**config.mk**
```make
export PLATFORM = asap7
export DESIGN_NAME = mem_arbiter
export DESIGN_NICKNAME = d
export VERILOG_FILES = /design/src/rtl/mem_arbiter_pkg.sv /design/src/rtl/mem_arbiter_timeout_ctr.sv /design/src/rtl/mem_arbiter.sv
export SDC_FILE = /design/constraint.sdc
export NUM_CORES = 1
export LEC_CHECK = 0
export ABC_AREA = 0
export BUFFER_PORTS_ARGS = -buffer_cell BUFx4_ASAP7_75t_R
export CORE_MARGIN = 3
export CORE_UTILIZATION = 45
export CORNER = BC
export CTS_CLUSTER_SIZE = 28
export DETAILED_ROUTE_END_ITERATION = 16
export GPL_ROUTABILITY_DRIVEN = 0
export PLACE_DENSITY_LB_ADDON = 0.1
export REMOVE_ABC_BUFFERS = 1
export SLEW_MARGIN = 30
export SYNTH_ARGS = -nofsm -noshare
export SYNTH_HDL_FRONTEND = slang
export SYNTH_SLANG_ARGS = --single-unit
```
**constraint.sdc**
```tcl
# times in ps, capacitances in fF
create_clock -name clk -period 170 [get_ports clk]
set_input_delay 8.5 -clock clk [delete_from_list [all_inputs] [get_ports clk]]
set_output_delay 8.5 -clock clk [all_outputs]
set_load 0.5 [all_outputs]
```
**src/rtl/mem_arbiter_pkg.sv**
```systemverilog
// Shared definitions for the unified-memory arbiter: FSM encoding, write-size codes,
// default timeout and the timeout-counter width helper.
package mem_arbiter_pkg;

  localparam logic [1:0] ST_IDLE  = 2'd0;
  localparam logic [1:0] ST_IBUSY = 2'd1;
  localparam logic [1:0] ST_DBUSY = 2'd2;

  localparam logic [1:0] WSIZE_BYTE = 2'd0;
  localparam logic [1:0] WSIZE_HALF = 2'd1;
  localparam logic [1:0] WSIZE_WORD = 2'd2;

  localparam int DEF_TIMEOUT = 64;

  function automatic int ctr_width(input int timeout);
    return (timeout <= 2) ? 1 : $clog2(timeout);
  endfunction

endpackage

```
**src/rtl/mem_arbiter_timeout_ctr.sv**
```systemverilog
// Per-transaction busy-cycle counter: clears, counts while enabled, flags expiry at
// TIMEOUT-1 and holds there so it can never wrap.
module arb_timeout_ctr
  import mem_arbiter_pkg::*;
#(
  parameter int TIMEOUT = DEF_TIMEOUT
) (
  input  logic clk,
  input  logic rst,
  input  logic clear,
  input  logic enable,
  output logic expired
);

  localparam int CW = ctr_width(TIMEOUT);

  logic [CW-1:0] cnt_q, cnt_d;

  assign expired = (cnt_q == CW'(TIMEOUT - 1));

  always_comb begin
    cnt_d = cnt_q;
    if (clear) begin
      cnt_d = '0;
    end else if (enable && !expired) begin
      cnt_d = cnt_q + CW'(1);
    end
  end

  always_ff @(posedge clk or posedge rst) begin
    if (rst) cnt_q <= '0;
    else     cnt_q <= cnt_d;
  end

endmodule

```
**src/rtl/mem_arbiter.sv**
```systemverilog
// Arbitrates one single-ported memory between the fetch and data ports, one request at a time.
// Define ARB_FAIRNESS_EN for round-robin on simultaneous requests; default is data-first.
module mem_arbiter
  import mem_arbiter_pkg::*;
#(
  parameter int ADDR_W  = 32,
  parameter int DATA_W  = 32,
  parameter int TIMEOUT = DEF_TIMEOUT
) (
  input  logic              clk,
  input  logic              reset,
  input  logic [ADDR_W-1:0] imem_rd_addr,
  input  logic              imem_rd_enable,
  output logic [DATA_W-1:0] imem_rd_data,
  output logic              imem_rd_ready,
  input  logic [ADDR_W-1:0] dmem_addr,
  input  logic              dmem_r_enable,
  input  logic              dmem_w_enable,
  input  logic [1:0]        dmem_w_size,
  input  logic [DATA_W-1:0] dmem_w_data,
  output logic [DATA_W-1:0] dmem_r_data,
  output logic              dmem_ready,
  output logic [ADDR_W-1:0] mem_addr,
  output logic              mem_r_enable,
  output logic              mem_w_enable,
  output logic [1:0]        mem_w_size,
  output logic [DATA_W-1:0] mem_w_data,
  input  logic [DATA_W-1:0] mem_r_data,
  input  logic              mem_ready,
  output logic              bus_err
);

  logic [1:0]        state_q, state_d;
  logic [ADDR_W-1:0] addr_q, addr_d;
  logic [1:0]        w_size_q, w_size_d;
  logic [DATA_W-1:0] w_data_q, w_data_d;
  logic              is_write_q, is_write_d;

  logic i_busy, d_busy, busy, expired, done, abort, d_req, grant_d;

  assign i_busy = (state_q == ST_IBUSY);
  assign d_busy = (state_q == ST_DBUSY);
  assign busy   = i_busy || d_busy;
  assign d_req  = dmem_r_enable || dmem_w_enable;
  // A ready arriving on the expiry cycle wins: only a silent memory is aborted.
  assign done   = busy && (mem_ready || expired);
  assign abort  = busy && expired && !mem_ready;

  arb_timeout_ctr #(.TIMEOUT(TIMEOUT)) u_timeout (
    .clk     (clk),
    .rst     (reset),
    .clear   (!busy),
    .enable  (busy && !mem_ready),
    .expired (expired)
  );

`ifdef ARB_FAIRNESS_EN
  logic last_grant_q, last_grant_d;  // 1 = data port won the previous grant

  assign grant_d = d_req && (!imem_rd_enable || !last_grant_q);

  always_comb begin
    last_grant_d = last_grant_q;
    if ((state_q == ST_IDLE) && (d_req || imem_rd_enable)) last_grant_d = grant_d;
  end

  always_ff @(posedge clk or posedge reset) begin
    if (reset) last_grant_q <= 1'b0;
    else       last_grant_q <= last_grant_d;
  end
`else
  assign grant_d = d_req;
`endif

  always_comb begin
    state_d    = state_q;
    addr_d     = addr_q;
    w_size_d   = w_size_q;
    w_data_d   = w_data_q;
    is_write_d = is_write_q;
    case (state_q)
      ST_IDLE: begin
        if (grant_d) begin
          state_d    = ST_DBUSY;
          addr_d     = dmem_addr;
          w_size_d   = dmem_w_size;
          w_data_d   = dmem_w_data;
          is_write_d = dmem_w_enable;
        end else if (imem_rd_enable) begin
          state_d    = ST_IBUSY;
          addr_d     = imem_rd_addr;
          w_size_d   = '0;
          w_data_d   = '0;
          is_write_d = 1'b0;
        end
      end
      ST_IBUSY, ST_DBUSY: begin
        if (done) state_d = ST_IDLE;
      end
      default: state_d = ST_IDLE;
    endcase
  end

  always_ff @(posedge clk or posedge reset) begin
    if (reset) begin
      state_q    <= ST_IDLE;
      addr_q     <= '0;
      w_size_q   <= '0;
      w_data_q   <= '0;
      is_write_q <= 1'b0;
    end else begin
      state_q    <= state_d;
      addr_q     <= addr_d;
      w_size_q   <= w_size_d;
      w_data_q   <= w_data_d;
      is_write_q <= is_write_d;
    end
  end

  // Downstream request comes only from captured registers, so it is stable for the transaction.
  assign mem_addr     = busy ? addr_q : '0;
  assign mem_r_enable = i_busy || (d_busy && !is_write_q);
  assign mem_w_enable = d_busy && is_write_q;
  assign mem_w_size   = d_busy ? w_size_q : '0;
  assign mem_w_data   = d_busy ? w_data_q : '0;

  assign imem_rd_ready = i_busy && done;
  assign dmem_ready    = d_busy && done;
  assign imem_rd_data  = (i_busy && mem_ready) ? mem_r_data : '0;
  assign dmem_r_data   = (d_busy && mem_ready) ? mem_r_data : '0;
  assign bus_err       = abort;

endmodule

```
# == After elaboration in Yosys (flattened, before gate mapping) ==
# Index checks and enable logic that the tools add are counted.
# op_classes
add_sub_neg,1
eq_ne,6
muxes,19
reduce_logical,23
# op_table
operator,n
two-way mux 32 bit,8
two-way mux 2 bit,6
two-way mux 6 bit,2
logical AND 1 bit,11
"adder 6 x 1 -> 6 bit, second input constant",1
"equality test 6 bit, second input constant",1
logical OR 1 bit,4
one-hot mux 2 bit (2 select lines),1
AND reduction 2 bit,2
logical NOT 1 bit,3
"inequality test 3 bit, second input constant",1
"equality test 2 x 1 -> 1 bit, second input constant",1
"equality test 2 bit, second input constant",1
logical NOT 2 bit,1
two-way mux 1 bit,2
"inequality test 2 x 1 -> 1 bit, second input constant",1
"inequality test 2 bit, second input constant",1
nonzero test 2 bit,1
OR reduction 2 bit,1
# word_totals
ff_bits,75
word_cells,55

# == Longest topological paths before layout ==
# Gate-level depths: netlist of run 1.
# depth
depth_word,6
mapped_depth,7

# == Cells and area by module ==
# A second synthesis of run 1 with hierarchy kept.
# hier_totals
hier_cells,539
area_unflattened_um2,67.987
# by_module_without_submodules
module,instances,cells_each,area_each_um2,seq_area_each_um2
mem_arbiter,1,505,62.898,26.157
arb_timeout_ctr,1,34,5.088,2.274

# == Least setup slack after synthesis of run 1 ==
# OpenSTA, ideal clock, no wires.
# synth_timing
path_kind,register -> register
from,reg state_q[1]
to,reg addr_q[0]
setup_ps,14.6
t_arrival_ps,138.9
required_ps,155.4
setup_slack_ps,16.4
path_stages_with_launch,7
cell_sequence,DFFASRHQNx1 > BUFx3 > AND2x2 > NAND2x2 > BUFx6f > BUFx6f > OA21x2
# synth_between
elab_chain_len,2
# synth_rtl
element,line_no,source
start: declaration,mem_arbiter.sv:33,"logic [1:0] state_q, state_d;"
start signal: assignment,mem_arbiter.sv:112,state_q <= state_d;
logical NOT 2 bit,mem_arbiter.sv:81,case (state_q)
AND reduction 2 bit (no source line),--,
end signal: assignment,mem_arbiter.sv:113,addr_q <= addr_d;
end: declaration,mem_arbiter.sv:34,"logic [ADDR_W-1:0] addr_q, addr_d;"
# Every way passes these cells.
# A chain may end at the register's enable or synchronous reset.

# == Worst setup path after layout of run 1 ==
# layout_timing
from,reg state_q[1]
to,out dmem_r_data[0]
# layout_between
elab_chain_len,3
# layout_rtl
element,line_no,source
equality test 2 bit,mem_arbiter.sv:42,assign d_busy = (state_q == ST_DBUSY);
logical AND 1 bit,mem_arbiter.sv:130,assign dmem_r_data = (d_busy && mem_ready) ? mem_r_data : '0;
two-way mux 32 bit,mem_arbiter.sv:130,
end: declaration,mem_arbiter.sv:21,"output logic [DATA_W-1:0] dmem_r_data,"
# Every way passes these cells.

==> flow_summary.json, run 1 <==
{
  "startpoint_type": "flop",
  "final_nets": 1137,
  "finalHoldViolCount": 0,
  "synth_top_area_cell": "DFFASRHQNx1",
  "reg2reg_slack_ps": -13,
  "combinationalPowerShare": 0.684,
  "grtUsageTotal": 0.0917,
  "path_max_fanout": 8,
  "core_um2": 145,
  "async_flop_share": 1.00,
  "area_growth_pct": 72.8,
  "rows": 44,
  "clk_latency_ps": 47,
  "p_seq_frac": 0.228,
  "violations": "setup timing",
  "yosys-top-cells-area": "DFFASRHQNx1, AND2x2, OA21x2",
  "synth-adder-area-share": 0,
  "slew-limit-headroom": 0.673,
  "worst_pin_slew_ps": 105,
  "rsz0062_at_grt": "yes",
  "cts_root_buf": "BUFx4",
  "cts_made_buffers": 9,
  "hold-worst-slack_ps": 1.40,
  "r2r-end": "w_data_q[31]",
  "clock_power_share": 0.088,
  "synth_top_area_frac": 0.421,
  "synth-seq-cells": 75,
  "end_kind": "primary output",
  "drtIter0Drc": 151,
  "fp.dieW_um": 18.3,
  "synth.avg_cell_area_um2": 0.127,
  "slowest_stage": "DFFASRHQNx1",
  "first_global_vias": 6648,
  "layout_common_cells": "BUFx4, BUFx2, AND2x2",
  "cp_num_buf_inv": 4,
  "synth_warnings": 1,
  "p_int_w": 0.00358,
  "antenna_cells": 0,
  "drive_gt1_frac": 0.632,
  "setup_violations": 204,
  "period_needed_ps": 215,
  "io_pins": 271,
  "cp_top_family": "buffers and inverters",
  "synth-xor-area-share": 0.00475,
  "layout_commonest_cell": "BUFx4",
  "grt_max_degree": 65,
  "dr_total_vias": 7049,
  "synthFlopType": "DFFASRHQNx1",
  "vdd_ir_drop_max_v": 0.0137,
  "r2r_cells": 6,
  "start_util": 0.466,
  "dp_hpwl_um": 2020,
  "htreeDepth": 3,
  "synthSimpleGateAreaFrac": 0.242,
  "path_clk_slew_ps": 19,
  "remaining_drc_errors": 0,
  "tritoncts": "built",
  "synthCells": 533,
  "drt-wirelength-per-cell_um": 2.55,
  "final_util": 0.805,
  "cp.required_ps": 162,
  "path_depth": 6,
  "r2r-start": "state_q[1]",
  "ctsLongestPathBuffers": 2,
  "hold_class": "primary input to flop",
  "synth.distinct_cells": 25,
  "final-instance-count-excl-fill": 1093,
  "switching_share": 0.327,
  "crit_start": "state_q[1]",
  "grt_pass1_wl_um": 3840,
  "ys_seq_area_frac": 0.421,
  "worst_slack_ps": -45.4,
  "cellPowerDensity_mw_per_mm2": 45500,
  "die_y_um": 18.3,
  "synth-compound-area-share": 0.223,
  "drv_cap": 0,
  "dieArea_um2": 333,
  "status": "complete, but fails checks",
  "fmax_mhz": 4640,
  "fin_skew_ps": 2.48,
  "endpoint": "dmem_r_data[0]",
  "fin_crit_sh": 1.27,
  "synth_comb_area_leader": "simple AND/OR/NAND/NOR gates",
  "path_cells": "BUFx3 > INVx2 > AND3x4 > BUFx6f > AND2x2 > BUFx4",
  "drtPass1Iterations": 4,
  "cp.arrival_ps": 207,
  "place_inst": 939,
  "port_buffers": 270,
  "p_leak_nw": 74.6,
  "power.switching_w": 0.00174,
  "wl_um": 2790,
  "slew_viol_final": 0,
  "setup.worst_path.class": "flop to primary output",
  "synth_area_um2": 67.6,
  "clock-sinks": 75,
  "max_stage_delay_ps": 45,
  "vias_per_cell": 6.45,
  "grt.overflow.total": 0,
  "ant_nets": 0
}
[metal layers]
metal	track usage	vias to the layer above	wire length, um
M1	-	2639	-
M2	0.170	3640	889
M3	0.158	618	1190
M4	0.0716	152	460
M5	0.0573	0	249
M6	0	0	0
M7	0	-	0
[synth_stat cells (2+ instances only)]
library cell	count
AND2x2	99
DFFASRHQNx1	75
INVx1	71
OA21x2	67
BUFx2	43
AND3x1	39
OR3x1	37
AO32x1	36
AO21x1	34
BUFx6f	4
OA211x2	4
BUFx3	3
NAND2x1	3
OR2x2	3
AOI21x1	2
BUFx4f	2
NOR2x1	2
OR4x1	2
[kinds of logic (layout without fill, tap and decap cells)]
kind of cell	count (synthesis)	after routing
buffers and inverters	124	522
XOR/XNOR	2	2
flip-flops	75	75
AND/OR/NAND/NOR	186	186
other	1	75
AO/OA/AOI/OAI	145	145
[worst min-delay path by stage]
stage                         start      endpoint  slack, ps  depth (start not counted)
floorplan            imem_rd_enable    state_q[0]         13                          1
global placement              reset  w_data_q[13]         23                          2
detailed placement            reset   w_data_q[9]         23                          2
CTS                 dmem_w_data[24]  w_data_q[24]          1                          4
global route        dmem_w_data[19]  w_data_q[19]        0.4                          4
finish              dmem_w_data[25]  w_data_q[25]          1                          4
[what timing repair did]
item	4_1_cts	5_1_grt
hold buffers	108	4
endpoints found under the hold margin	81	4
cloned	6	8
setup buffers	10	3
gates resized for setup	33	117
endpoints found under the setup margin	135	160
pin swaps	3	21
[worst reg2reg max path, stage by stage, from the launching register on]
cell	delay, ps
DFFASRHQNx1	45
BUFx3	17
BUFx3	12
AND2x2	22
NAND2x2	28
BUFx12f	22
AO32x1	25
[per-stage QoR]
stage	power, W	instance area (um^2)	setup slack [ps]	setup TNS [ps]
final	0.00532	117	-45.4	-5489
after global routing	0.00551	117	-52.7	-6636
after CTS	0.00499	112	-42.1	-4625
after detailed placement	0.00431	99.5	7.62	0
after global placement	0.00428	99.5	10.5	0
after floorplan	0.00293	66.6	-159	-16633
[power groups by stage]
| stage | combinational [W] | clock, W | sequential (W) |
|---|---|---|---|
| floorplan | 0.00166 | 0 | 0.00127 |
| global placement | 0.00305 | 0 | 0.00123 |
| detailed placement | 0.00308 | 0 | 0.00123 |
| CTS | 0.00332 | 0.000469 | 0.00121 |
| global route | 0.00380 | 0.000489 | 0.00122 |
| finish | 0.00364 | 0.000467 | 0.00121 |
[cell type report]
type                            count  area, um^2
Clock buffer                       12        1.50
Clock inverter                      3       0.248
Fill cell                         692        28.2
Inverter                           72        3.21
Multi-Input combinational cell    333        33.2
Sequential cell                    75        28.4
Tap cell                           88        2.57
Tie cell                           75        3.28
Timing Repair Buffer              435        44.4
[sequential cells by signal (all words and copies together) (netlist names)]
signal and cells:
u_timeout.cnt_q 6, is_write_q 1, w_data_q 32, addr_q 32
w_size_q 2, state_q 2
Note: power is estimated with default switching activity, not from simulation.
==> run 2: changes to the inputs <==
--- a/config.mk
+++ b/config.mk
@@ -5,10 +5,12 @@
 export SDC_FILE = /design/constraint.sdc
 export NUM_CORES = 1
 export LEC_CHECK = 0
-export ABC_AREA = 0
+export ABC_AREA = 1
 export BUFFER_PORTS_ARGS = -buffer_cell BUFx4_ASAP7_75t_R
+export CELL_PAD_IN_SITES_DETAIL_PLACEMENT = 1
+export CELL_PAD_IN_SITES_GLOBAL_PLACEMENT = 1
 export CORE_MARGIN = 3
-export CORE_UTILIZATION = 45
+export CORE_UTILIZATION = 36
 export CORNER = BC
 export CTS_CLUSTER_SIZE = 28
 export DETAILED_ROUTE_END_ITERATION = 16
==> flow_summary.json, run 2 <==
{
  "wl_m3_um": 1830,
  "ant_nets": 0,
  "synth_top_area_cell": "DFFASRHQNx1",
  "cts_made_buffers": 9,
  "setup_violations": 210,
  "synth.distinct_cells": 24,
  "period_needed_ps": 229,
  "end_kind": "primary output",
  "dr_total_vias": 7557,
  "grt_max_degree": 41,
  "path_clk_slew_ps": 22,
  "grtUsageTotal": 0.0950,
  "rows": 50,
  "grt_pass1_wl_um": 4730,
  "rsz0062_at_grt": "yes",
  "drt-wirelength-per-cell_um": 3.10,
  "fp.dieW_um": 20.0,
  "hold_class": "primary input to flop",
  "worst_slack_ps": -59.5,
  "cellPowerDensity_mw_per_mm2": 50400,
  "yosys-top-cells-area": "DFFASRHQNx1, NOR2x1, INVx1",
  "core_um2": 188,
  "slew-limit-headroom": 0.746,
  "place_area_um2": 104,
  "port_buffers": 270,
  "startpoint_type": "flop",
  "finalHoldViolCount": 0,
  "dp_hpwl_um": 2170,
  "path_depth": 8,
  "wl_m4_um": 491,
  "synth_most_common_cell": "NOR2x1",
  "vias_per_cell": 6.29,
  "cp.arrival_ps": 221,
  "clk_latency_ps": 49,
  "design_area_um2": 138,
  "synth_area_um2": 70.5,
  "ys_seq_area_frac": 0.404,
  "fillers": 1498,
  "largest_registers": "addr_q (32), w_data_q (32), u_timeout.cnt_q (6)",
  "dieArea_um2": 400,
  "synth_commonest_cells": "NOR2x1, INVx1, DFFASRHQNx1",
  "clock-sinks": 75,
  "multi_input_area_um2": 41.8,
  "place_inst": 1004,
  "path_max_fanout": 7,
  "slew_viol_final": 0,
  "synth.avg_cell_area_um2": 0.125,
  "grt.overflow.total": 0,
  "endpoint": "dmem_r_data[6]",
  "synth_warnings": 1,
  "path_cells": "BUFx3 > INVx2 > NAND2x2 > INVx2 > NAND2x2 > BUFx6f > NOR2x1 > BUFx4f",
  "final_nets": 1233,
  "p_leak_nw": 86.1,
  "setup.worst_path.class": "flop to primary output",
  "die_y_um": 20.0,
  "async_flop_share": 1.00,
  "fin_crit_sh": 1.35,
  "cp_top_family": "buffers and inverters",
  "final-instance-count-excl-fill": 1202,
  "drv_cap": 0,
  "cts_root_buf": "BUFx4",
  "cp.required_ps": 162,
  "first_global_vias": 7427,
  "fin_skew_ps": 3.37,
  "slowest_stage": "DFFASRHQNx1",
  "cp_num_buf_inv": 5,
  "tritoncts": "built",
  "drtPass1Iterations": 4,
  "max_stage_delay_ps": 52,
  "start_util": 0.375,
  "synth_top_area_frac": 0.404,
  "layout_commonest_cell": "BUFx4",
  "synthFlopType": "DFFASRHQNx1",
  "htreeDepth": 3,
  "r2r_cells": 9,
  "wl_m2_um": 1160,
  "synth-seq-cells": 75,
  "reg2reg_slack_ps": -36,
  "io_pins": 271,
  "r2r-start": "state_q[1]",
  "r2r-end": "w_data_q[21]",
  "fmax_mhz": 4360,
  "antenna_cells": 0,
  "remaining_drc_errors": 0,
  "wl_um": 3730,
  "synthCells": 562,
  "worst_pin_slew_ps": 81.2,
  "layout_common_cells": "BUFx4, NOR2x2, BUFx6f",
  "seq_area_um2": 28.4,
  "crit_start": "state_q[1]",
  "drtIter0Drc": 104,
  "violations": "setup timing",
  "area_growth_pct": 96.6,
  "status": "complete, but fails checks",
  "ctsLongestPathBuffers": 2,
  "vdd_ir_drop_max_v": 0.0127,
  "drive_gt1_frac": 0.657,
  "finalSetupTns_ps": -8913
}
[run 2: cell types whose count changed after synthesis, sizes merged, moves of 4 or more]
cell   before  now
OA211       4    0
AO32       36    0
BUF        52   33
OR3        37    0
AND3       39    0
NAND3       0    4
AND2       99    3
NAND2       4   12
INV        72  112
AO21       34   68
AO22        0   34
NOR2        2  205
OA21       67    0
[run 2: repair_timing]
action / in CTS / in global routing
cloned: 17 / 6
setup buffers: 23 / 12
resized for setup: 302 / 193
hold buffers: 124 / 4
endpoints found under the setup margin: 170 / 210
pin swaps: 16 / 7
endpoints found under the hold margin: 88 / 6
[run 2: routing by layer]
metal,track usage,share of wire,up-vias
M7,0,0,-
M6,0,0,0
M5,0.0419,0.066,0
M4,0.0694,0.13,170
M3,0.191,0.49,573
M2,0.163,0.31,4125
M1,-,-,2689
[run 2: how the worst min path moves through the flow]
stage	slack [ps]	to	startpoint	depth (start not counted)
6_report	2	w_data_q[14]	dmem_w_data[14]	4
5_1_grt	-0.3	w_data_q[20]	dmem_w_data[20]	4
4_1_cts	0.1	w_data_q[30]	dmem_w_data[30]	4
3_5_place_dp	29	addr_q[23]	reset	2
3_3_place_gp	29	addr_q[27]	reset	2
2_1_floorplan	12	w_data_q[9]	dmem_w_data[9]	1
[run 2: report_power, final]
| group | leakage, nW | total [W] | switching, W | internal, W |
|---|---|---|---|---|
| Sequential | 8.48 | 0.00152 | 0.000439 | 0.00108 |
| Clock | 1.30 | 0.000478 | 0.000291 | 0.000187 |
| Combinational | 76.3 | 0.00499 | 0.00215 | 0.00283 |
[run 2: layout make-up]
class	count	share of cell area
tap	100	0.0211
multi-input combinational	341	0.302
clock inverter	5	0.00684
timing repair inverter	5	0.00400
inverter	112	0.0372
clock buffer	11	0.00842
tie	75	0.0237
sequential	75	0.205
timing repair buffer	478	0.392
[run 2: metrics by stage]
stage                     total power, W  worst slack, ps  hold WS [ps]   util
after floorplan                  0.00295             -317          11.9      -
after global placement           0.00421             1.35          29.5  0.553
after detailed placement         0.00425            -2.66          29.3  0.553
after CTS                        0.00594            -47.1         0.134  0.688
after global routing             0.00719            -66.3        -0.321  0.736
final                            0.00699            -59.5          1.76  0.736
[run 2: cell families after synthesis]
kind of cell / after synthesis / synth area share
flops: 75 / 0.404
compound gates: 112 / 0.171
xor+xnor: 4 / 0.00911
buf+inv: 145 / 0.130
other cells: 1 / 0.000621
simple gates: 225 / 0.286
[run 2: worst min-delay path, stage by stage]
cell	delay [ps]
BUFx2	11
BUFx4	17
BUFx2	13
AO22x2	15
==> run 3: changes to the inputs <==
--- a/config.mk
+++ b/config.mk
@@ -10,7 +10,7 @@
 export CELL_PAD_IN_SITES_DETAIL_PLACEMENT = 1
 export CELL_PAD_IN_SITES_GLOBAL_PLACEMENT = 1
 export CORE_MARGIN = 3
-export CORE_UTILIZATION = 36
+export CORE_UTILIZATION = 37
 export CORNER = BC
 export CTS_CLUSTER_SIZE = 28
 export DETAILED_ROUTE_END_ITERATION = 16
@@ -20,4 +20,6 @@
 export SLEW_MARGIN = 30
 export SYNTH_ARGS = -nofsm -noshare
 export SYNTH_HDL_FRONTEND = slang
+export SYNTH_HIERARCHICAL = 1
+export SYNTH_MINIMUM_KEEP_SIZE = 0
 export SYNTH_SLANG_ARGS = --single-unit
==> flow_summary.json, run 3 <==
{
  "status": "complete, but fails checks",
  "violations": "setup timing",
  "first_global_vias": 8334,
  "start_util": 0.383,
  "vias_per_cell": 6.28,
  "rows": 52,
  "setup_violations": 189,
  "rsz0062_at_grt": "yes",
  "place_inst": 1102,
  "area_growth_pct": 85.7,
  "synth_most_common_cell": "NOR2x1",
  "largest_registers": "addr_q (32), w_data_q (32), u_timeout/cnt_q (6)",
  "switching_share": 0.433,
  "grt_pass1_wl_um": 5150,
  "wl_um": 4110,
  "die_y_um": 20.5,
  "remaining_drc_errors": 0,
  "place_area_um2": 114,
  "startpoint_type": "flop",
  "fmax_mhz": 4470,
  "antenna_cells": 0,
  "combinationalPowerShare": 0.654,
  "layout_commonest_cell": "BUFx2",
  "fin_skew_ps": 3.48,
  "grtUsageTotal": 0.101,
  "grt.overflow.total": 0,
  "async_flop_share": 1.00,
  "finalSetupTns_ps": -6215,
  "synth_top_area_frac": 0.366,
  "clk_latency_ps": 49,
  "dr_total_vias": 8620,
  "drv_cap": 0,
  "max_stage_delay_ps": 45,
  "slew_viol_final": 0,
  "cts_root_buf": "BUFx4",
  "worst_pin_slew_ps": 97.0,
  "hold-worst-slack_ps": 1.34,
  "wl_m4_um": 484,
  "dp_hpwl_um": 2460,
  "power.switching_w": 0.00235,
  "clock-sinks": 75,
  "synthFlopType": "DFFASRHQNx1",
  "fillers": 1665,
  "fp.dieW_um": 20.5,
  "grt_max_degree": 26,
  "ys_seq_area_frac": 0.366,
  "period_needed_ps": 224,
  "final-instance-count-excl-fill": 1373,
  "tritoncts": "built",
  "io_pins": 271,
  "path_clk_slew_ps": 21,
  "worst_slack_ps": -53.5,
  "drt-wirelength-per-cell_um": 2.99,
  "synth_commonest_cells": "NOR2x1, OAI21x1, INVx1",
  "synth.avg_cell_area_um2": 0.121,
  "p_leak_nw": 84.9,
  "wl_m2_um": 1290,
  "finalHoldViolCount": 0,
  "final_util": 0.711,
  "htreeDepth": 3,
  "synthCells": 642,
  "design_area_um2": 144,
  "cp.arrival_ps": 215,
  "cellPowerDensity_mw_per_mm2": 37600,
  "clock_power_share": 0.091,
  "drive_gt1_frac": 0.528,
  "synth_top_area_cell": "DFFASRHQNx1",
  "p_seq_frac": 0.256,
  "path_cells": "BUFx3 > INVx3 > NOR2x2 > NOR2x2 > BUFx12f > BUFx12f > NOR2x1 > BUFx4f",
  "dieArea_um2": 420,
  "hold_class": "primary input to flop",
  "yosys-top-cells-area": "DFFASRHQNx1, OAI21x1, NOR2x1",
  "synth_warnings": 33,
  "ctsLongestPathBuffers": 2,
  "synth.distinct_cells": 23,
  "ant_nets": 0,
  "core_um2": 203,
  "drtIter0Drc": 85,
  "multi_input_area_um2": 44.4,
  "cp.required_ps": 162,
  "end_kind": "primary output",
  "seq_area_um2": 28.4,
  "final_nets": 1400,
  "slowest_stage": "DFFASRHQNx1",
  "path_max_fanout": 8,
  "port_buffers": 270,
  "layout_common_cells": "BUFx2, BUFx4, OAI21x1",
  "vdd_ir_drop_max_v": 0.0138,
  "synth_area_um2": 77.8,
  "fin_crit_sh": 1.31,
  "drtPass1Iterations": 4,
  "wl_m3_um": 2060,
  "synth-seq-cells": 75,
  "setup.worst_path.class": "flop to primary output",
  "slew-limit-headroom": 0.697,
  "p_int_w": 0.00308,
  "cts_made_buffers": 9
}
-- run 3: cell types whose count changed in the layout (fill, tap and decap cells not counted), moves of 4 or more --
| cell | change |
|---|---|
| AO21x2 | -30 |
| XOR2x2 | -4 |
| OAI21x1 | +131 |
| AO22x2 | -34 |
| NAND2x1 | +100 |
| BUFx6f | -66 |
| BUFx4 | +47 |
| BUFx4f | +9 |
| NOR2x2 | -82 |
| NOR2x1 | +24 |
| AO21x1 | -37 |
| BUFx3 | +4 |
| BUFx2 | +105 |
-- run 3: repair_timing --
action | in CTS | in global routing
hold buffers | 227 | 6
resized for setup | 150 | 107
gates cloned | 3 | 5
endpoints found under the setup margin | 141 | 200
endpoints found under the hold margin | 97 | 6
pin swaps | 9 | 8
setup buffers | 9 | 8
-- run 3: worst paths after layout --
check	slack (ps)	start	endpoint	cells after the start
max reg2reg	-23	state_q[1]	u_timeout/cnt_q[3]	10
min	1	dmem_w_data[21]	w_data_q[21]	5
max	-54	state_q[1]	mem_addr[20]	8
min in group asynchronous	12	reset	addr_q[6]	5
min reg2reg	40	w_data_q[11]	w_data_q[11]	1
max in group asynchronous	102	reset	w_data_q[16]	6
-- run 3: power by group through the flow --
| stage | Combinational [W] | Sequential (W) | Clock (W) |
|---|---|---|---|
| after CTS | 0.00318 | 0.00135 | 0.000487 |
| after global routing | 0.00367 | 0.00140 | 0.000510 |
| final | 0.00355 | 0.00139 | 0.000492 |
| after detailed placement | 0.00261 | 0.00135 | 0 |
| after global placement | 0.00257 | 0.00135 | 0 |
| after floorplan | 0.00145 | 0.00131 | 0 |
-- run 3: kinds of logic (layout without fill, tap and decap cells) --
kind of cell | count (synthesis) | in the layout | share of synthesized area
AO/OA/AOI/OAI | 144 | 144 | 0.217
other | 2 | 75 | 0.00112
AND/OR/NAND/NOR | 267 | 267 | 0.309
buffers and inverters | 154 | 708 | 0.108
flip-flops | 75 | 75 | 0.366
-- run 3: cell type report --
type / count / area share
Sequential cell: 75 / 0.197
Inverter: 115 / 0.0362
Timing Repair Buffer: 577 / 0.401
Clock buffer: 10 / 0.00797
Tap cell: 104 / 0.0210
Multi-Input combinational cell: 411 / 0.307
Tie cell: 75 / 0.0227
Clock inverter: 6 / 0.00737
-- run 3: stage by stage --
step                setup slack, ps  total power (W)
detailed placement            -21.1          0.00396
floorplan                      -219          0.00276
CTS                           -45.5          0.00502
finish                        -53.5          0.00543
global route                  -59.1          0.00558
global placement              -12.8          0.00392
-- run 3: worst max-delay path: cells and delay by family (launching register included) --
kind	cells	cell delay, ps
buffers and inverters	5	76
flip-flops	1	45
AND/OR/NAND/NOR	3	37
-- run 3: layer usage --
layer,share of wire,track usage,vias up
M6,0,0,0
M4,0.12,0.0532,150
M5,0.067,0.0436,0
M2,0.31,0.188,4743
M1,-,-,3095
M3,0.50,0.206,632
M7,0,0,-
